--- config.mk ---
export PLATFORM = asap7
export DESIGN_NAME = ex_operand_stage
export DESIGN_NICKNAME = d
export VERILOG_FILES = /design/src/rtl/ex_operand_stage.sv
export SDC_FILE = /design/constraint.sdc
export NUM_CORES = 1
export LEC_CHECK = 0
export ABC_AREA = 1
export BUFFER_PORTS_ARGS = -buffer_cell BUFx4_ASAP7_75t_R
export CAP_MARGIN = 5
export CORE_MARGIN = 0.75
export CORE_UTILIZATION = 25
export CORNER = BC
export CTS_BUF_LIST = BUFx16f_ASAP7_75t_R
export DETAILED_ROUTE_END_ITERATION = 10
export PLACE_DENSITY = 0.54
export SYNTH_ARGS = -nofsm -noshare
export SYNTH_HDL_FRONTEND = slang
export SYNTH_SLANG_ARGS = --single-unit
--- constraint.sdc ---
# times in ps, capacitances in fF
create_clock -name clk -period 295 [get_ports clk]
set_input_delay 14.75 -clock clk [delete_from_list [all_inputs] [get_ports clk]]
set_output_delay 14.75 -clock clk [all_outputs]
set_load 5 [all_outputs]
--- src/rtl/ex_operand_stage.sv ---
// ex_operand_stage: ID/EX pipeline register followed by the execute-stage
// operand selection that feeds the ALU.
//
// Captures decoded operands and control every clock (with stall and flush),
// resolves RAW hazards by forwarding from MEM and WB, and drives SrcAE,
// SrcBE and ALUControlE into the ALU.
//
// Build option: define EX_FORWARD_EN to include the MEM/WB forwarding muxes.
// Without it the operands come straight from the E registers (the hazard
// unit is then expected to stall), and the M/W ports are accepted but unused.
module ex_operand_stage #(
    parameter int XLEN    = 32,
    parameter int RADDR_W = 5
) (
    input  logic               clk,
    input  logic               reset,
    input  logic               StallE,
    input  logic               FlushE,
    input  logic [XLEN-1:0]    RD1D,
    input  logic [XLEN-1:0]    RD2D,
    input  logic [XLEN-1:0]    ImmExtD,
    input  logic [XLEN-1:0]    PCD,
    input  logic [RADDR_W-1:0] Rs1D,
    input  logic [RADDR_W-1:0] Rs2D,
    input  logic [RADDR_W-1:0] RdD,
    input  logic [3:0]         ALUControlD,
    input  logic               ALUSrcD,
    input  logic               RegWriteD,
    input  logic               ValidD,
    input  logic [RADDR_W-1:0] RdM,
    input  logic               RegWriteM,
    input  logic [XLEN-1:0]    ALUResultM,
    input  logic [RADDR_W-1:0] RdW,
    input  logic               RegWriteW,
    input  logic [XLEN-1:0]    ResultW,
    output logic [XLEN-1:0]    SrcAE,
    output logic [XLEN-1:0]    SrcBE,
    output logic [3:0]         ALUControlE,
    output logic [XLEN-1:0]    WriteDataE,
    output logic [XLEN-1:0]    PCE,
    output logic [XLEN-1:0]    ImmExtE,
    output logic [RADDR_W-1:0] Rs1E,
    output logic [RADDR_W-1:0] Rs2E,
    output logic [RADDR_W-1:0] RdE,
    output logic               RegWriteE,
    output logic               ValidE
);

    // ALU opcodes whose B operand is a shift amount
    localparam logic [3:0] ALU_SLL = 4'b0111;
    localparam logic [3:0] ALU_SRL = 4'b1000;
    localparam logic [3:0] ALU_SRA = 4'b1001;
    localparam int         SHAMT_W = 5;

    // All E-side state in one record so flush/reset clear it uniformly
    typedef struct packed {
        logic               valid;
        logic               reg_write;
        logic               alu_src;
        logic [3:0]         alu_ctrl;
        logic [RADDR_W-1:0] rs1;
        logic [RADDR_W-1:0] rs2;
        logic [RADDR_W-1:0] rd;
        logic [XLEN-1:0]    rd1;
        logic [XLEN-1:0]    rd2;
        logic [XLEN-1:0]    imm;
        logic [XLEN-1:0]    pc;
    } e_regs_t;

    e_regs_t e_q;
    e_regs_t e_d;

    logic [XLEN-1:0] fwd_a;
    logic [XLEN-1:0] fwd_b;
    logic [XLEN-1:0] sel_b;

    // Next E state: flush beats stall, stall holds, otherwise capture D
    always_comb begin
        e_d = e_q;
        if (FlushE) begin
            e_d = '0;
        end else if (!StallE) begin
            e_d.valid     = ValidD;
            e_d.reg_write = RegWriteD & ValidD;
            e_d.alu_src   = ALUSrcD;
            e_d.alu_ctrl  = ALUControlD;
            e_d.rs1       = Rs1D;
            e_d.rs2       = Rs2D;
            e_d.rd        = RdD;
            e_d.rd1       = RD1D;
            e_d.rd2       = RD2D;
            e_d.imm       = ImmExtD;
            e_d.pc        = PCD;
        end
    end

    // ID/EX register with asynchronous clear
    always_ff @(posedge clk or posedge reset) begin
        if (reset) begin
            e_q <= '0;
        end else begin
            e_q <= e_d;
        end
    end

`ifdef EX_FORWARD_EN
    logic fwd_a_mem;
    logic fwd_a_wb;
    logic fwd_b_mem;
    logic fwd_b_wb;

    // Hazard match: x0 is never a forwarding source
    always_comb begin
        fwd_a_mem = RegWriteM && (RdM != '0) && (RdM == e_q.rs1);
        fwd_a_wb  = RegWriteW && (RdW != '0) && (RdW == e_q.rs1);
        fwd_b_mem = RegWriteM && (RdM != '0) && (RdM == e_q.rs2);
        fwd_b_wb  = RegWriteW && (RdW != '0) && (RdW == e_q.rs2);
    end

    // Forwarding muxes, MEM is younger so it wins over WB
    always_comb begin
        if (fwd_a_mem)     fwd_a = ALUResultM;
        else if (fwd_a_wb) fwd_a = ResultW;
        else               fwd_a = e_q.rd1;

        if (fwd_b_mem)     fwd_b = ALUResultM;
        else if (fwd_b_wb) fwd_b = ResultW;
        else               fwd_b = e_q.rd2;
    end
`else
    logic unused_fwd_ports;

    // No forwarding in this build; M/W inputs are deliberately ignored
    always_comb begin
        fwd_a = e_q.rd1;
        fwd_b = e_q.rd2;
    end

    assign unused_fwd_ports = ^{RdM, RegWriteM, ALUResultM, RdW, RegWriteW, ResultW};
`endif

    // Operand B selection and shift-amount masking
    always_comb begin
        sel_b = e_q.alu_src ? e_q.imm : fwd_b;
        if ((e_q.alu_ctrl == ALU_SLL) || (e_q.alu_ctrl == ALU_SRL) ||
            (e_q.alu_ctrl == ALU_SRA)) begin
            SrcBE = {{(XLEN-SHAMT_W){1'b0}}, sel_b[SHAMT_W-1:0]};
        end else begin
            SrcBE = sel_b;
        end
    end

    assign SrcAE       = fwd_a;
    assign WriteDataE  = fwd_b;
    assign ALUControlE = e_q.alu_ctrl;
    assign PCE         = e_q.pc;
    assign ImmExtE     = e_q.imm;
    assign Rs1E        = e_q.rs1;
    assign Rs2E        = e_q.rs2;
    assign RdE         = e_q.rd;
    assign RegWriteE   = e_q.reg_write;
    assign ValidE      = e_q.valid;

endmodule

--- asap7_excerpts/config.mk ---
# Some lines of asap7/config.mk
# The design's config.mk overrides what is set with ?=.
export DONT_USE_CELLS          = *x1p*_ASAP7* *xp*_ASAP7*
export DONT_USE_CELLS          += SDF* ICG*
export IO_PLACER_H             ?= M4
export IO_PLACER_V             ?= M5
export MIN_ROUTING_LAYER       ?= M2
export MIN_CLK_ROUTING_LAYER   ?= M4
export MAX_ROUTING_LAYER       ?= M7
--- asap7_excerpts/tech.lef ---
# Some lines of asap7/lef/asap7_tech_1x_201209.lef
LAYER M2
  TYPE ROUTING ;
  DIRECTION HORIZONTAL ;
  WIDTH 0.018 ;
  PITCH 0.045 0.036 ;
END M2
LAYER M3
  TYPE ROUTING ;
  DIRECTION VERTICAL ;
  PITCH 0.036 ;
  WIDTH 0.018 ;
END M3
LAYER M4
  TYPE ROUTING ;
  DIRECTION HORIZONTAL ;
  PITCH 0.048 ;
  WIDTH 0.024 ;
END M4
LAYER M5
  TYPE ROUTING ;
  DIRECTION VERTICAL ;
  PITCH 0.048 ;
  WIDTH 0.024 ;
END M5
LAYER M6
  TYPE ROUTING ;
  DIRECTION HORIZONTAL ;
  PITCH 0.064 ;
  WIDTH 0.032 ;
END M6
LAYER M7
  TYPE ROUTING ;
  DIRECTION VERTICAL ;
  PITCH 0.064 ;
  WIDTH 0.032 ;
  TYPE ROUTING ;
  DIRECTION VERTICAL ;
END M7
# Some lines of asap7/lef/asap7sc7p5t_28_R_1x_220121a.lef
SITE asap7sc7p5t
  CLASS CORE ;
  SIZE 0.054 BY 0.270 ;
END asap7sc7p5t
--- asap7_excerpts/setRC.tcl ---
# Some lines of asap7/setRC.tcl
# Resistance in kohm and capacitance in fF, per um of wire. Final timing uses extracted values instead.
set_layer_rc -layer M2 -resistance 4.62311E-02 -capacitance 1.84542E-01
set_layer_rc -layer M3 -resistance 3.63251E-02 -capacitance 1.53955E-01
set_layer_rc -layer M4 -resistance 2.03083E-02 -capacitance 1.89434E-01
set_layer_rc -layer M5 -resistance 1.93005E-02 -capacitance 1.71593E-01
set_layer_rc -layer M6 -resistance 1.18619E-02 -capacitance 1.76146E-01
set_layer_rc -layer M7 -resistance 1.25311E-02 -capacitance 1.47030E-01
set_wire_rc -signal -resistance 3.23151E-02 -capacitance 1.73323E-01
set_wire_rc -clock -resistance 5.13971E-02 -capacitance 1.44549E-01
--- asap7_excerpts/cells.lib ---
/* Excerpt of the cell library that the flow read, with its values unchanged. Cells: for some kinds
   of gate, the type with the most total area after synthesis of run 1. It also covers part of the
   worst setup path after synthesis of run 1. Delay tables are given for some arcs of that path, cut
   to the rows and columns near its slews and loads. Of an arc's conditions, only those that set its
   delay on the path are kept. The other tables are samples, cut to their first index points. All
   files have the units and conditions of the first. Other cells, attributes and tables are omitted.
   */
/* asap7/lib/NLDM/asap7sc7p5t_AO_RVT_FF_nldm_211120.lib.gz */
library (asap7sc7p5t_AO_RVT_FF_nldm_211120) {
  delay_model : table_lookup;
  capacitive_load_unit (1,ff);
  leakage_power_unit : "1pW";
  time_unit : "1ps";
  voltage_unit : "1V";
  input_threshold_pct_fall : 50;
  input_threshold_pct_rise : 50;
  nom_temperature : 0;
  nom_voltage : 0.77;
  output_threshold_pct_fall : 50;
  output_threshold_pct_rise : 50;
  slew_lower_threshold_pct_fall : 10;
  slew_lower_threshold_pct_rise : 10;
  slew_upper_threshold_pct_fall : 90;
  slew_upper_threshold_pct_rise : 90;
  operating_conditions (PVT_0P77V_0C) {
    process : 1;
    temperature : 0;
    voltage : 0.77;
  }
  lu_table_template (delay_template_7x7_x1) {
    variable_1 : input_net_transition;
    variable_2 : total_output_net_capacitance;
  }
  cell (AOI211x1_ASAP7_75t_R) {
    area : 0.17496;
    leakage_power () {
      value : 49.4074;
    }
    pin (Y) {
      direction : output;
      function : "(!A1 * !B * !C) + (!A2 * !B * !C)";
      max_capacitance : 46.08;
    }
    pin (A1) {
      direction : input;
      capacitance : 0.91577;
    }
    pin (A2) {
      direction : input;
      capacitance : 0.997;
    }
    pin (B) {
      direction : input;
      capacitance : 0.975073;
    }
    pin (C) {
      direction : input;
      capacitance : 1.05968;
    }
  }
  cell (AOI21x1_ASAP7_75t_R) {
    area : 0.11664;
    pin (Y) {
      direction : output;
      function : "(!A1 * !B) + (!A2 * !B)";
      max_capacitance : 23.04;
      timing () {
        related_pin : "B";
        timing_sense : negative_unate;
        timing_type : combinational;
        when : "(A1 * !A2)";
        cell_rise (delay_template_7x7_x1) {
          index_1 ("10, 20");
          index_2 ("2.88, 5.76, 11.52");
          values ( \
            "14.6989, 22.0752, 36.696", \
            "17.8818, 25.2913, 39.8242" \
          );
        }
      }
    }
    pin (A1) {
      direction : input;
      capacitance : 1.23979;
    }
    pin (A2) {
      direction : input;
      capacitance : 1.08977;
    }
    pin (B) {
      direction : input;
      capacitance : 1.24162;
    }
  }
}
/* asap7/lib/NLDM/asap7sc7p5t_INVBUF_RVT_FF_nldm_220122.lib.gz */
library (asap7sc7p5t_INVBUF_RVT_FF_nldm_211120) {
  lu_table_template (delay_template_7x7_x1) {
    variable_1 : input_net_transition;
    variable_2 : total_output_net_capacitance;
  }
  cell (BUFx2_ASAP7_75t_R) {
    area : 0.0729;
    leakage_power () {
      value : 86.9786;
    }
    pin (Y) {
      direction : output;
      function : "A";
      max_capacitance : 92.16;
      timing () {
        related_pin : "A";
        timing_sense : positive_unate;
        timing_type : combinational;
        cell_fall (delay_template_7x7_x1) {
          index_1 ("10, 20");
          index_2 ("5.76, 11.52");
          values ( \
            "21.0313, 27.9712", \
            "24.1683, 31.066" \
          );
        }
      }
    }
    pin (A) {
      direction : input;
      capacitance : 0.577042;
    }
  }
  cell (BUFx3_ASAP7_75t_R) {
    area : 0.08748;
    pin (Y) {
      direction : output;
      function : "A";
      max_capacitance : 92.16;
      timing () {
        related_pin : "A";
        timing_sense : positive_unate;
        timing_type : combinational;
        cell_fall (delay_template_7x7_x1) {
          index_1 ("10, 20, 40");
          index_2 ("2.88, 5.76, 11.52");
          values ( \
            "15.4008, 18.1104, 22.91", \
            "18.4813, 21.196, 26.0084", \
            "23.1935, 26.0286, 30.9357" \
          );
        }
      }
    }
    pin (A) {
      direction : input;
      capacitance : 0.693513;
    }
  }
}
/* asap7/lib/NLDM/asap7sc7p5t_SIMPLE_RVT_FF_nldm_211120.lib.gz */
library (asap7sc7p5t_SIMPLE_RVT_FF_nldm_250407) {
  lu_table_template (delay_template_7x7) {
    variable_1 : input_net_transition;
    variable_2 : total_output_net_capacitance;
  }
  cell (NAND2x1_ASAP7_75t_R) {
    area : 0.08748;
    cell_leakage_power : 73.0228;
    leakage_power () {
      value : 73.0228;
    }
    pin (Y) {
      direction : output;
      function : "(!A) + (!B)";
      max_capacitance : 46.08;
    }
    pin (A) {
      direction : input;
      capacitance : 1.07898;
    }
    pin (B) {
      direction : input;
      capacitance : 1.08055;
    }
  }
  cell (NOR2x1_ASAP7_75t_R) {
    area : 0.08748;
    cell_leakage_power : 45.8729;
    leakage_power () {
      value : 45.8729;
    }
    pin (Y) {
      direction : output;
      function : "(!A * !B)";
      max_capacitance : 46.08;
      timing () {
        related_pin : "A";
        timing_sense : negative_unate;
        timing_type : combinational;
        cell_rise (delay_template_7x7) {
          index_1 ("20, 40");
          index_2 ("0.72, 1.44");
          values ( \
            "9.68593, 12.0373", \
            "11.8207, 14.7139" \
          );
        }
        cell_fall (delay_template_7x7) {
          index_1 ("10, 20");
          index_2 ("0.72, 1.44");
          values ( \
            "8.47459, 10.2766", \
            "10.7685, 13.0528" \
          );
        }
      }
    }
    pin (A) {
      direction : input;
      capacitance : 1.08944;
    }
    pin (B) {
      direction : input;
      capacitance : 1.10419;
    }
  }
}
/* asap7/lib/NLDM/asap7sc7p5t_SEQ_RVT_FF_nldm_220123.lib */
library (asap7sc7p5t_SEQ_RVT_FF_nldm_220123) {
  lu_table_template (delay_template_7x7) {
    variable_1 : input_net_transition;
    variable_2 : total_output_net_capacitance;
  }
  power_lut_template (passive_power_template_7x1) {
    variable_1 : input_transition_time;
  }
  cell (DFFASRHQNx1_ASAP7_75t_R) {
    area : 0.37908;
    leakage_power () {
      value : 190.671;
    }
    pin (QN) {
      direction : output;
      function : "IQN";
      max_capacitance : 46.08;
      timing () {
        related_pin : "CLK";
        timing_sense : non_unate;
        timing_type : rising_edge;
        cell_fall (delay_template_7x7) {
          index_1 ("5, 10");
          index_2 ("1.44, 2.88");
          values ( \
            "40.4407, 46.7566", \
            "41.9779, 48.2945" \
          );
        }
      }
    }
    pin (CLK) {
      direction : input;
      capacitance : 0.503152;
      internal_power () {
        when : "(!D * !RESETN * !SETN * !QN)";
        rise_power (passive_power_template_7x1) {
          index_1 ("5, 10, 20");
          values ( \
            "0.3345, 0.32966, 0.324972" \
          );
        }
      }
    }
    pin (D) {
      direction : input;
      capacitance : 0.623429;
    }
    pin (RESETN) {
      direction : input;
      capacitance : 0.802909;
    }
    pin (SETN) {
      direction : input;
      capacitance : 1.16446;
    }
    ff (IQN,IQNN) {
      clear : "!SETN";
      clocked_on : "CLK";
      next_state : "!D";
      preset : "!RESETN";
    }
  }
}
# [Word-level counts from Yosys, hierarchy flattened]
# Cells that the tools add are included.
[totals] regBits=150 inputBits=230 out_inout_bits=181 wordCells=22
[classes] n_eq_ne=4 mux=4 bitwise_logic=1 n_reduce_logical=2
[ops] operator="150-bit 2-to-1 mux" count=2
[ops] operator="32-bit 2-to-1 mux" count=2
[ops] operator="4-bit equality test (second input constant)" count=2
[ops] operator="4-bit by 3-bit equality test with 1-bit output (second input constant)" count=1
[ops] operator="1-bit logical OR" count=2
[ops] operator="2-bit by 1-bit != test with 1-bit output (second input constant)" count=1
[ops] operator="1-bit AND" count=1

# [Longest topological paths before layout]
# Gate-level depths: netlist of run 1.
[depth] ltp_word=4 ltp_mapped=7 depth_no_buf=4

# [Worst setup path before layout of run 1]
# OpenSTA, ideal clock, no wires.
[synth_timing] kind="flip-flop to output port" start="register e_q[147] (netlist bit)" end="output port SrcBE[13]" t_arrival_ps=143.8 required_time_ps=280.2 slack_ps=136.4 path_stages_with_launch=6 path_buffers=2 cell_sequence="DFFASRHQNx1 BUFx3 BUFx2 NOR2x1 NOR2x1 AOI21x1"
[synth_between] elab_chain_cells=2
[synth_lines] element="from (decl)" line="70" text="e_regs_t e_q;"
[synth_lines] element="from (signal assigned)" line="100" text="e_q <= '0;"
[synth_lines] element="from (signal assigned)" line="102" text="e_q <= e_d;"
[synth_lines] element="32-bit 2-to-1 mux" line="144" text="sel_b = e_q.alu_src ? e_q.imm : fwd_b;"
[synth_lines] element="32-bit 2-to-1 mux" line="145" text="if ((e_q.alu_ctrl == ALU_SLL) || (e_q.alu_ctrl == ALU_SRL) ||"
[synth_lines] element="to (decl)" line="37" text="output logic [XLEN-1:0] SrcBE,"
# No other way between the ends.

# [Worst setup path after layout of run 1]
[layout_timing] start="register e_q (netlist bit ALUControlE[3])" end="output port SrcBE[11]"
[layout_between] elab_chain_cells=4 word_cells_on_any_way=6 cone_classes="3 x eq/ne; 1 x mux; 2 x reduce/logical"
[layout_lines] element="4-bit by 3-bit equality test with 1-bit output or 4-bit equality test (tied branches)" line="145"
[layout_lines] element="1-bit logical OR" line="145"
[layout_lines] element="1-bit logical OR *" line="145"
[layout_lines] element="32-bit 2-to-1 mux *" line="145"
# Every way passes the cells marked *; elsewhere a longest branch is shown, timed or not.

# [Use of the excerpt's cells after synthesis of run 1]
[synth_cell_usage] cell="DFFASRHQNx1" count=150 area_um2=56.862
[synth_cell_usage] cell="NOR2x1" count=161 area_um2=14.084
[synth_cell_usage] cell="BUFx2" count=186 area_um2=13.559
[synth_cell_usage] cell="NAND2x1" count=151 area_um2=13.209
[synth_cell_usage] cell="AOI211x1" count=75 area_um2=13.122
[synth_cell_usage] cell="AOI21x1" count=27 area_um2=3.149
[synth_cell_usage] cell="BUFx3" count=16 area_um2=1.400
[synth_cell_usage] cell="types not in the excerpt (10)" count=244 area_um2=17.175
[synth_cell_usage] cell="all cells" count=1010 area_um2=132.561

# [Slew, load and delay along the worst setup path after synthesis of run 1]
# OpenSTA, ideal clock, no wires.
[synth_path_start] kind="flip-flop to output port" launch_clk_at_ps=0.0
[synth_path_arcs] cell="DFFASRHQNx1" arc="CLK -> QN" edge_in_out="rise -> fall" in_slew_ps=0.0 load_cap_fF=2.59 cell_delay_ps=43.9 t_out_ps=43.9
[synth_path_arcs] cell="BUFx3" arc="A -> Y" edge_in_out="fall -> fall" in_slew_ps=25.3 load_cap_fF=9.87 cell_delay_ps=25.9 t_out_ps=69.9
[synth_path_arcs] cell="BUFx2" arc="A -> Y" edge_in_out="fall -> fall" in_slew_ps=19.7 load_cap_fF=10.89 cell_delay_ps=30.2 t_out_ps=100.1
[synth_path_arcs] cell="NOR2x1" arc="A -> Y" edge_in_out="fall -> rise" in_slew_ps=29.7 load_cap_fF=1.05 cell_delay_ps=11.9 t_out_ps=112.0
[synth_path_arcs] cell="NOR2x1" arc="A -> Y" edge_in_out="rise -> fall" in_slew_ps=14.5 load_cap_fF=1.24 cell_delay_ps=11.0 t_out_ps=123.0
[synth_path_arcs] cell="AOI21x1" arc="B -> Y" edge_in_out="fall -> rise" in_slew_ps=12.2 load_cap_fF=5.00 cell_delay_ps=20.8 t_out_ps=143.8
[synth_path_end] t_arrival_ps=143.8 required_time_ps=280.2 slack_ps=136.4

==> impl_summary.md, run 1 <==
Yosys
The number of different library cells used by synthesis comes to 17. The portion of the post-synthesis area used by sequential elements is 0.429. Of the post-synthesis cell area, the dominant cell type holds 0.429. The commonest cells after synthesis are 186 x BUFx2_ASAP7_75t_R, 161 x NOR2x1_ASAP7_75t_R, 151 x INVx1_ASAP7_75t_R, 151 x NAND2x1_ASAP7_75t_R, 150 x DFFASRHQNx1_ASAP7_75t_R. Of all cell types, the one taking the most synthesized area is DFFASRHQNx1_ASAP7_75t_R.

The primary flip-flop cell chosen by synthesis mapping is DFFASRHQNx1_ASAP7_75t_R. The synthesized area divided by synthesized cell count is 0.131 µm². The cell count after synthesis is 1010. The area of the mapped netlist is 133 µm².

For this run, asynchronously set or reset flops after synthesis account for 1.00. The count of state elements after synthesis is 150. By area the synthesized netlist is led by DFFASRHQNx1_ASAP7_75t_R 43%, NOR2x1_ASAP7_75t_R 11%, BUFx2_ASAP7_75t_R 10%, NAND2x1_ASAP7_75t_R 10%, AOI211x1_ASAP7_75t_R 9.9%. The number of warnings reported in the yosys synthesis log is 1. The most frequently used cell type in the post-synthesis netlist is BUFx2_ASAP7_75t_R.

Timing
The post-layout minimum cycle time is 253 ps. The max-slew violation total from the final report is 0. For the final database, setup skew stands at 0 ps. In the finished design, the share of the clock period the worst path needs comes to 0.857. Summed over all failing endpoints, the final setup total negative slack is 0 ps.

For the pin with the worst max-slew slack, the measured transition is 286 ps. The number of endpoints with negative hold slack in the final report was 0. The maximum clock rate is 3.96 GHz. The count of endpoints failing setup in the final report is 0.

Setup repair after global routing left no endpoint under its margin. The worst pin sits at a relative slew slack of 0.107.

Global routing
The total congestion overflow after global routing is 0. The first global-routing pass estimated 5560 µm of wire. The maximum number of pins on one net before global-route repair is 76. The number of global-route vias before repair is 10300. In the global route stage, overall resource usage came out at 0.0736.

Die
The height of the die is 24.5 µm. The top-level port count is 411. In this run the core area contains 85 standard-cell rows. The floorplan die area is 602 µm². The core box area is 528 µm². Measured along the x axis, the die boundary spans 24.5 µm. The initial cell density of the core is 0.251.

Detailed routing
The residual DRC count is 0. In this run the remaining antenna-violating nets after routing total 0. The total iterations of the first detailed-routing run is 3. The detailed router's first-iteration violation count is 156. Dividing the detail-routed via count by the number of cells gives 5.70.

The via count of the routed design is 10500. For this block, the routed nets add up to 3520 µm of wire. Dividing the detail-routed wire length by the instance count gives 1.92 µm.

Setup path
STA classifies the critical path startpoint as a register. Data arrives at the worst endpoint at 238 ps. The kind of end point of the critical path is an output pin. For the worst setup path, the data required time is 280 ps. The worst reg-to-reg setup slack is 164 ps.

In this run the worst path has a maximum fanout of 27. The worst register-to-register path begins at e_q[147]. The critical path is of the register to output pin type. The depth of the worst register-to-register path is 2. The end of the worst register-to-register path is e_q[147].

Power
Summed over all nets, the switching power comes to 836 µW. The switching share of power is 0.360. The leakage power is 93.5 nW. For this design the ratio of total power to cell area is 11800 nW/µm². The highest ir drop seen on vdd is 0.00344 V. The internal power component is 1.49 mW. The share of total power dissipated in the clock network is 0.417. Of the total power, combinational logic draws 0.309. Of the total power, registers draw 0.275. Power comes to 2.32 mW.

Finish
The number of antenna diodes in the final layout is 0. The signed area change from the synthesized netlist to the final layout is 48.4%. The number of nets in the final layout is 1882.

Of the cells placed in the final design, the portion with a size suffix greater than 1 is 0.433.

Clock tree
The tree is rooted in a BUFx16f_ASAP7_75t_R. Gates resized during post-CTS repair numbered 0. After clock tree synthesis, the setup repair step added 0 buffers. After clock tree synthesis, the clock-pin slew on the worst setup and hold paths is 10 ps. The clock reaches the later pin of the worst-skew pair after 51 ps.

Clock tree synthesis found a total of 150 sinks. TritonCTS built the clock tree. The H-tree was split into 4 levels.

After clock tree synthesis, the flow added hold-fix buffers numbering 305. Counting the buffers created by CTS gives 17. The maximum buffer depth of the clock tree is 2.

Min path
In this run the worst hold path is classified as input pin to asynchronous set/reset pin.

Place
Summed over all nets, the half-perimeter wirelength after detailed placement is 2500 µm. Input and output buffers added on the ports amount to 334. The global placement routability congestion is 0.539.

Run status
The run finished with clean final reports.

Flow run
The number of max-capacitance violations reported is 0.
==> flip-flops by register name (all words and copies together), names as in the netlist <==
signal       count
WriteDataE      32
Rs1E             5
Rs2E             5
RegWriteE        1
ALUControlE      4
e_q              1
SrcAE           32
ValidE           1
RdE              5
ImmExtE         32
PCE             32
==> worst max-delay path by stage <==
stage / startpoint / endpoint / cells past startpoint
floorplan: e_q[147] / SrcBE[13] / 5
global placement: e_q[147] / SrcBE[29] / 5
detailed placement: StallE / WriteDataE[8] / 6
CTS: e_q[147] / SrcBE[29] / 5
global route: e_q[147] / SrcBE[29] / 5
finish: ALUControlE[3] / SrcBE[11] / 5
==> worst max-delay path, cell delays in order, from the launching register on <==
cell and delay, ps:
DFFASRHQNx1_ASAP7_75t_R 48, INVx1_ASAP7_75t_R 14, NAND2x1_ASAP7_75t_R 11, NAND2x2_ASAP7_75t_R 52, AOI21x1_ASAP7_75t_R 16, BUFx4_ASAP7_75t_R 28
==> through the flow <==
stage	util	hold slack (ps)	setup WS, ps	area [µm²]	std cells
4_1_cts	0.371	-14.8	35.1	196	1821
6_report	0.373	0.357	42.3	197	1835
3_3_place_gp	0.314	34.0	92.6	166	1484
5_1_grt	0.373	2.10	23.9	197	1835
3_5_place_dp	0.314	34.4	87.1	166	1484
2_1_floorplan	-	15.5	136	139	1159
==> logic make-up after synthesis <==
logic type,share of synthesized area
buffers and inverters,0.169
flip-flops,0.429
AO/OA/AOI/OAI,0.192
other,0.000330
AND/OR/NAND/NOR,0.209
==> per-layer routing <==
metal	up-vias	track usage	wire length, µm
M6	0	0	0
M4	202	0.0335	269
M7	-	0	0
M2	5666	0.155	1360
M5	0	0.0253	148
M1	4070	-	-
M3	519	0.147	1740
==> cell usage in the layout, fill, tap and decap left out <==
master,instances
AO21x1_ASAP7_75t_R,5
AOI211x1_ASAP7_75t_R,75
AOI21x1_ASAP7_75t_R,27
BUFx16f_ASAP7_75t_R,17
BUFx2_ASAP7_75t_R,319
BUFx3_ASAP7_75t_R,18
BUFx4_ASAP7_75t_R,334
BUFx6f_ASAP7_75t_R,11
CKINVDCx5p33_ASAP7_75t_R,3
CKINVDCx6p67_ASAP7_75t_R,1
DFFASRHQNx1_ASAP7_75t_R,150
INVx1_ASAP7_75t_R,149
INVx2_ASAP7_75t_R,5
INVx3_ASAP7_75t_R,2
INVx4_ASAP7_75t_R,5
INVx5_ASAP7_75t_R,4
NAND2x1_ASAP7_75t_R,151
NAND2x2_ASAP7_75t_R,1
NAND3x1_ASAP7_75t_R,1
NOR2x1_ASAP7_75t_R,161
NOR2x2_ASAP7_75t_R,1
OAI21x1_ASAP7_75t_R,75
TIEHIx1_ASAP7_75t_R,150
==> area by class of cell <==
type / count / area, µm²
clock buffers: 17 / 5.45
clock inverters: 15 / 2.27
fillers: 2564 / 331
inverters: 154 / 6.84
multi-input cells: 497 / 53.2
flip-flops and latches: 150 / 56.9
well taps: 170 / 4.96
tie cells: 150 / 6.56
repair buffers: 682 / 60.5
==> power by group through the flow <==
| stage | clock network (mW) | logic, mW | registers, mW |
|---|---|---|---|
| global placement | 0 | 0.625 | 0.649 |
| floorplan | 0 | 0.438 | 0.645 |
| CTS | 0.988 | 0.716 | 0.639 |
| global route | 1.02 | 0.749 | 0.642 |
| detailed placement | 0 | 0.625 | 0.649 |
| finish | 0.968 | 0.717 | 0.639 |
Note: power is estimated with default switching activity, not from simulation.
==> inputs of run 2 (changes only) <==
CORE_UTILIZATION = 46   (was 25)
PLACE_DENSITY = 0.84   (was 0.54)
==> run 2 against run 1 <==
  * Total power increased by 0.78%
  * Maximum frequency is 0.60% lower
  * Count of clock-buffer cells in the layout did not move
  * Critical endpoint is now SrcBE[22]
  * Highest routed layer unchanged
==> impl_summary.md, run 2 (same netlist as run 1, synthesis figures left out) <==
Setup path
The family of cells with the greatest summed delay on the critical path is simple AND/OR/NAND/NOR gates. The worst endpoint data arrival time is 239 ps. The kind of end point of the critical path is an output pin. The sum of buffers and inverters on the critical path is 2. The largest individual stage delay along the critical path comes from the cell DFFASRHQNx1_ASAP7_75t_R. The maximum fanout along the worst path is 27.

The signal on the critical path passes through INVx1, NAND2x1, NAND2x2, AOI21x1, BUFx4. STA classifies the critical path startpoint as a register. The class of the most critical setup path is register to output pin. The required time reported for the critical path endpoint is 280 ps. The largest single stage delay on the critical path is 49 ps.

Detailed routing
Summed over all layers, the routed wires come to 3480 µm. The final routed wire length divided by cell count is 1.97 µm. Once detail routing completed, the nets flagged for antenna violations numbered 0.

The first detailed-routing pass ran for 3 iterations. For this block, the initial DRC count from the detailed router was 176. The via count of the routed design is 10800. The vias per cell is 6.15. In the routed design, unresolved DRC markers number 0.

Place
The worst setup slack after placement is 92.7 ps. The global placement routability congestion is 0.561. The count of buffers inserted at the top-level ports is 334. The half-perimeter wire length after placement is 2160 µm.

Clock tree
The number of gates resized after CTS was 0. The number of H-tree levels is 4. TritonCTS built the clock tree.

The number of CTS-inserted buffers is 17. The clock transition at the register clock pins on the worst setup and hold paths after CTS is 11 ps. The maximum buffer depth of the clock tree is 2. The later pin in the worst-skew pair is clocked with a latency of 47 ps. The count of clock tree sinks is 150. In this run the clock root is driven by a BUFx16f_ASAP7_75t_R. The post-CTS setup buffer count is 0.

Min path
The path class of the lowest-slack min-delay path is input pin to register.

Global routing
Entering global routing, the biggest net connects 71 pins. The total congestion overflow after global routing is 0. In the global route stage, overall resource usage came out at 0.123. The number of global-route vias before repair is 10600.

The first-pass GRT wire length is 5380 µm.

Power
Summed over all cells, the static leakage comes to 91.9 nW. The worst-case IR drop observed on VDD is 0.00731 V. Power comes to 2.34 mW.

Power spread over the standard cell area amounts to 12100 nW/µm².

Finish
The storage element area is 56.9 µm². The fill cell instance count of the final layout is 1208. The repair_antennas step left the layout with diodes totalling 0. The fraction of layout cells with a size suffix above 1 is 0.422. The library cell used most frequently in the layout, excluding fill and tap cells, is BUFx4_ASAP7_75t_R. The multi-input combinational cells in the finished layout cover a total of 53.2 µm².

The net count of the finished layout is 1853. In the layout the commonest cells are 334 x BUFx4_ASAP7_75t_R, 303 x BUFx2_ASAP7_75t_R, 161 x NOR2x1_ASAP7_75t_R. The signed area change from the synthesized netlist to the final layout is 46.2%.

Timing
The clock period could shrink to 254 ps. In this run the tightest slew margin relative to its limit is 0.376. Setup repair after global routing left no endpoint under its margin. The max-slew violation total from the final report is 0.

The final clock period utilization by the worst path is 0.862. Final hold analysis gives a worst-case slack of 0.843 ps. Setup violations remaining at the end of the flow were counted as 0. The number of endpoints with negative hold slack in the final report came to 0. Across all setup checks in the final design, the least slack found is 40.8 ps.

Derived from the worst setup path, the maximum achievable clock frequency is 3.93 GHz. The setup clock skew after layout is 0 ps. Setup total negative slack on the finished layout was measured at 0 ps. For the pin with the worst max-slew slack, the measured transition is 200 ps.

Flow run
Max-cap violations in this run came to 0.

Die
The core region is 284 µm². The top-level port count is 411. The floorplan row count is 62. For this configuration, the core starts out at a cell density of 0.467.

The chip width is 18.5 µm. The height of the die is 18.5 µm. The floorplan step defined a die boundary enclosing 341 µm².

Run status
The flow ran to the end, and the final reports show no timing, DRC or antenna violations.
run 2: changes by cell type in the layout (fill, tap and decap cells not counted), moves of 4 or more:
cell and change:
CKINVDCx6p67_ASAP7_75t_R +4, INVx4_ASAP7_75t_R -4, BUFx3_ASAP7_75t_R -9, BUFx2_ASAP7_75t_R -16
BUFx6f_ASAP7_75t_R -4
run 2: metal layers:
metal,wire length (µm),part of all wire,track usage,vias up
M3,1820,0.52,0.265,836
M1,-,-,-,4012
M5,131,0.038,0.0309,0
M6,0,0,0,0
M7,0,0,0,-
M4,437,0.13,0.0522,176
M2,1080,0.31,0.252,5802
run 2: metrics by stage:
step,cell area [µm²],std cells,util
finish,194,1760,0.683
global route,194,1760,0.683
CTS,193,1749,0.680
detailed placement,163,1425,0.574
global placement,163,1425,0.574
floorplan,139,1159,-
run 2: worst paths after layout:
check                          startpoint              to  slack (ps)  depth (start not counted)
min in group asynchronous           reset      ImmExtE[2]           7                          3
hold reg to reg                    PCE[0]          PCE[0]          44                          1
max in group asynchronous           reset  WriteDataE[17]         211                          4
setup reg to reg                 e_q[147]        e_q[147]         159                          2
setup / recovery           ALUControlE[3]       SrcBE[22]          41                          5
hold / removal                   RD2D[10]  WriteDataE[10]         0.8                          4
run 2: what timing repair did:
action	CTS	global route
endpoints found under the hold margin	157	13
hold buffers	292	11
endpoints found under the setup margin	0	0
run 2: area by class of cell:
type                       instances  share of cell area
tap                              124              0.0187
timing repair buffer             653               0.299
tie                              150              0.0338
multi-input combinational        497               0.274
clock buffer                      17              0.0281
sequential                       150               0.293
inverter                         154              0.0353
clock inverter                    15              0.0171
run 2: power by group:
group | internal (mW) | switching (mW) | total [mW]
combinational | 0.317 | 0.394 | 0.711
sequential | 0.600 | 0.0390 | 0.639
clock | 0.570 | 0.423 | 0.993
total | 1.49 | 0.855 | 2.34
run 2: worst min-delay path, delay by kind of cell:
kind | cells | cell delay (ps)
AOI/OAI and AO/OA | 1 | 7
buffers and inverters | 2 | 28
and+or+nand+nor | 1 | 9
==> inputs of run 3 (changes only) <==
CORE_UTILIZATION = 51   (was 46)
PLACE_DENSITY = 0.88   (was 0.84)
clock period = 270 ps   (was 295 ps; I/O delays follow)
==> run 3 against run 2 <==
  * Design area is 0.50% lower
  * Register-to-register slack worse by 22 ps
  * Flip-flop and latch count did not move
  * Total power increased by 8.0%
  * Largest cell class unchanged
  * Largest power group unchanged
==> impl_summary.md, run 3 (same netlist as run 1, synthesis figures left out) <==
Power
The switching share of power is 0.360. The internal power component is 1.62 mW. Of the total power, registers draw 0.276.

The highest ir drop seen on vdd is 0.00883 V. The leakage power is 92.2 nW. The portion of total power attributed to combinational logic is 0.309.

After layout, the design draws a total of 2.53 mW. The clock share of power is 0.415. In this run the power density over the cells is 13100 nW/µm². The power spent charging and discharging nets is 911 µW.

Finish
The fill cell instance count of the final layout is 989. The number of nets in the final layout is 1853. The storage element area is 56.9 µm². Compared with the post-synthesis result, the final layout area differs by 45.5%. The multi-input combinational cells in the finished layout cover a total of 53.2 µm². In the layout the commonest cells are 334 x BUFx4_ASAP7_75t_R, 301 x BUFx2_ASAP7_75t_R, 161 x NOR2x1_ASAP7_75t_R. Leaving out fill and tap cells, the most frequent cell in the layout is BUFx4_ASAP7_75t_R.

The antenna diode count is 0. The fraction of layout cells with a size suffix above 1 is 0.422.

Setup path
At the worst endpoint, the required time is 257 ps. Traced cell by cell, the critical path runs through BUFx3, NOR2x1, NOR2x1, AOI21x1, BUFx4. On the critical path the largest part of the delay comes from buffers and inverters. The kind of end point of the critical path is an output pin. The maximum fanout along the worst path is 38.

Data arrives at the worst endpoint at 228 ps. Together, buffers and inverters on the worst path number 2. The critical path in this run is classified as register to output pin. The cell seen most often among critical-path stages is NOR2x1_ASAP7_75t_R.

The category of the worst setup path launch point is a register. The slowest stage of the critical path belongs to the cell BUFx3_ASAP7_75t_R. The highest cell delay on the worst timing path is 50 ps.

Clock tree
The count of clock tree sinks is 150. The hold-fix buffer count after cts is 292. The number of CTS-inserted buffers is 17.

The number of H-tree levels is 4. The root buffer selected by CTS is BUFx16f_ASAP7_75t_R. The CTS tree is built. In this run the post-CTS setup repair buffer count came out at 0.

At the later pin of the worst-skew pair, clock insertion delay measures 47 ps. No sink is reached through more buffers than the 2 on the longest clock path. In this run, post-CTS repair resized a total of 0 instances. The clock transition at the register clock pins on the worst setup and hold paths after CTS is 9 ps.

Die
In this run the horizontal extent of the chip is 17.6 µm. The top-level port count is 411. In this run the vertical extent of the chip is 17.6 µm. The core box area is 256 µm². The initial utilization of the core area, before any placement, comes to 0.517. The die covers 311 µm². The initialized floorplan defines 59 standard-cell rows.

Global routing
The number of global-route vias before repair came to 10600. The total overflow left after global routing is 0. The aggregate global-route resource usage is 0.139. Entering global routing, the biggest net connects 76 pins.

The first-pass GRT wire length is 5410 µm.

Place
Buffers placed on the I/O ports in this run total 334. At the end of routability-driven placement, the weighted congestion stood at 0.563. Once detailed placement completed, the half-perimeter wirelength came to 2160 µm.

Detailed routing
In this run, the number of DRC markers left after iteration 0 of detailed routing was 183. The final routed wirelength across all metal layers is 3500 µm. The final routed wire length divided by cell count is 2.00 µm. The via count of the routed design is 10700. The vias per cell is 6.11. The detail route stage leaves a number of antenna-violating nets equal to 0. The residual DRC count is 0.

The first detailed-routing pass ran for 4 iterations.

Timing
The number of endpoints with negative hold slack in the final report is 0. The final clock period utilization by the worst path is 0.895. The max-slew violation total from the final report is 0.

Setup repair after global routing left no endpoint under its margin. Derived from the worst setup path, the maximum achievable clock frequency is 4.14 GHz. The post-layout minimum cycle time is 242 ps. The worst max-slew margin expressed relative to the limit is 0.224. The setup clock skew after layout is 0 ps. After routing, the total negative slack on setup checks comes to 0 ps.

The measured slew at the worst slew-check pin is 248 ps. Setup violations remaining at the end of the flow were counted as 0.

Run status
The flow ran to the end, and the final reports show no timing, DRC or antenna violations.

Flow run
Max-cap violations in this run came to 0.

Min path
The path class of the tightest hold or removal check is input pin to register.
run 3: tightest hold or removal path, cell delays in order:
cell	delay, ps
BUFx2_ASAP7_75t_R	11
BUFx4_ASAP7_75t_R	17
NOR2x1_ASAP7_75t_R	8
AOI211x1_ASAP7_75t_R	8
run 3: area by class of cell:
| type | instances | area share |
|---|---|---|
| Timing Repair Buffer | 653 | 0.303 |
| Sequential cell | 150 | 0.295 |
| Multi-Input combinational cell | 497 | 0.276 |
| Inverter | 154 | 0.0355 |
| Tie cell | 150 | 0.0340 |
| Clock buffer | 17 | 0.0283 |
| Tap cell | 118 | 0.0178 |
| Clock inverter | 15 | 0.0108 |
run 3: layer usage:
layer	vias to the layer above	GRT usage	wire length, µm
M3	877	0.300	1830
M5	0	0.0445	181
M4	217	0.0563	451
M7	-	0	0
M2	5613	0.277	1040
M1	4012	-	-
M6	0	0	0
run 3: worst paths after layout:
kind | startpoint | end | slack (ps) | depth (start not counted)
worst min-delay path | ALUControlD[3] | ALUControlE[3] | 0.8 | 4
worst max-delay path | e_q[147] | SrcBE[28] | 28 | 5
worst min register to register | PCE[25] | PCE[25] | 44 | 1
min in group asynchronous | reset | SrcAE[23] | 6 | 4
worst max register to register | e_q[147] | e_q[147] | 136 | 2
max in group asynchronous | reset | WriteDataE[24] | 162 | 5
run 3: power by group through the flow:
stage          Combinational, mW  Clock [mW]  Sequential [mW]
2_1_floorplan              0.479           0            0.705
6_report                   0.782        1.05            0.699
5_1_grt                    0.810        1.08            0.702
3_5_place_dp               0.672           0            0.709
4_1_cts                    0.766        1.05            0.698
3_3_place_gp               0.668           0            0.708
run 3: metrics by stage:
stage	cell area, µm²	worst slack [ps]	std cells	util	hold slack, ps
floorplan	139	113	1159	-	14.2
global placement	163	82.2	1421	0.637	32.3
detailed placement	163	81.9	1421	0.637	33.5
CTS	192	31.6	1745	0.750	-13.5
global route	193	21.1	1754	0.752	0.433
finish	193	28.3	1754	0.752	0.773
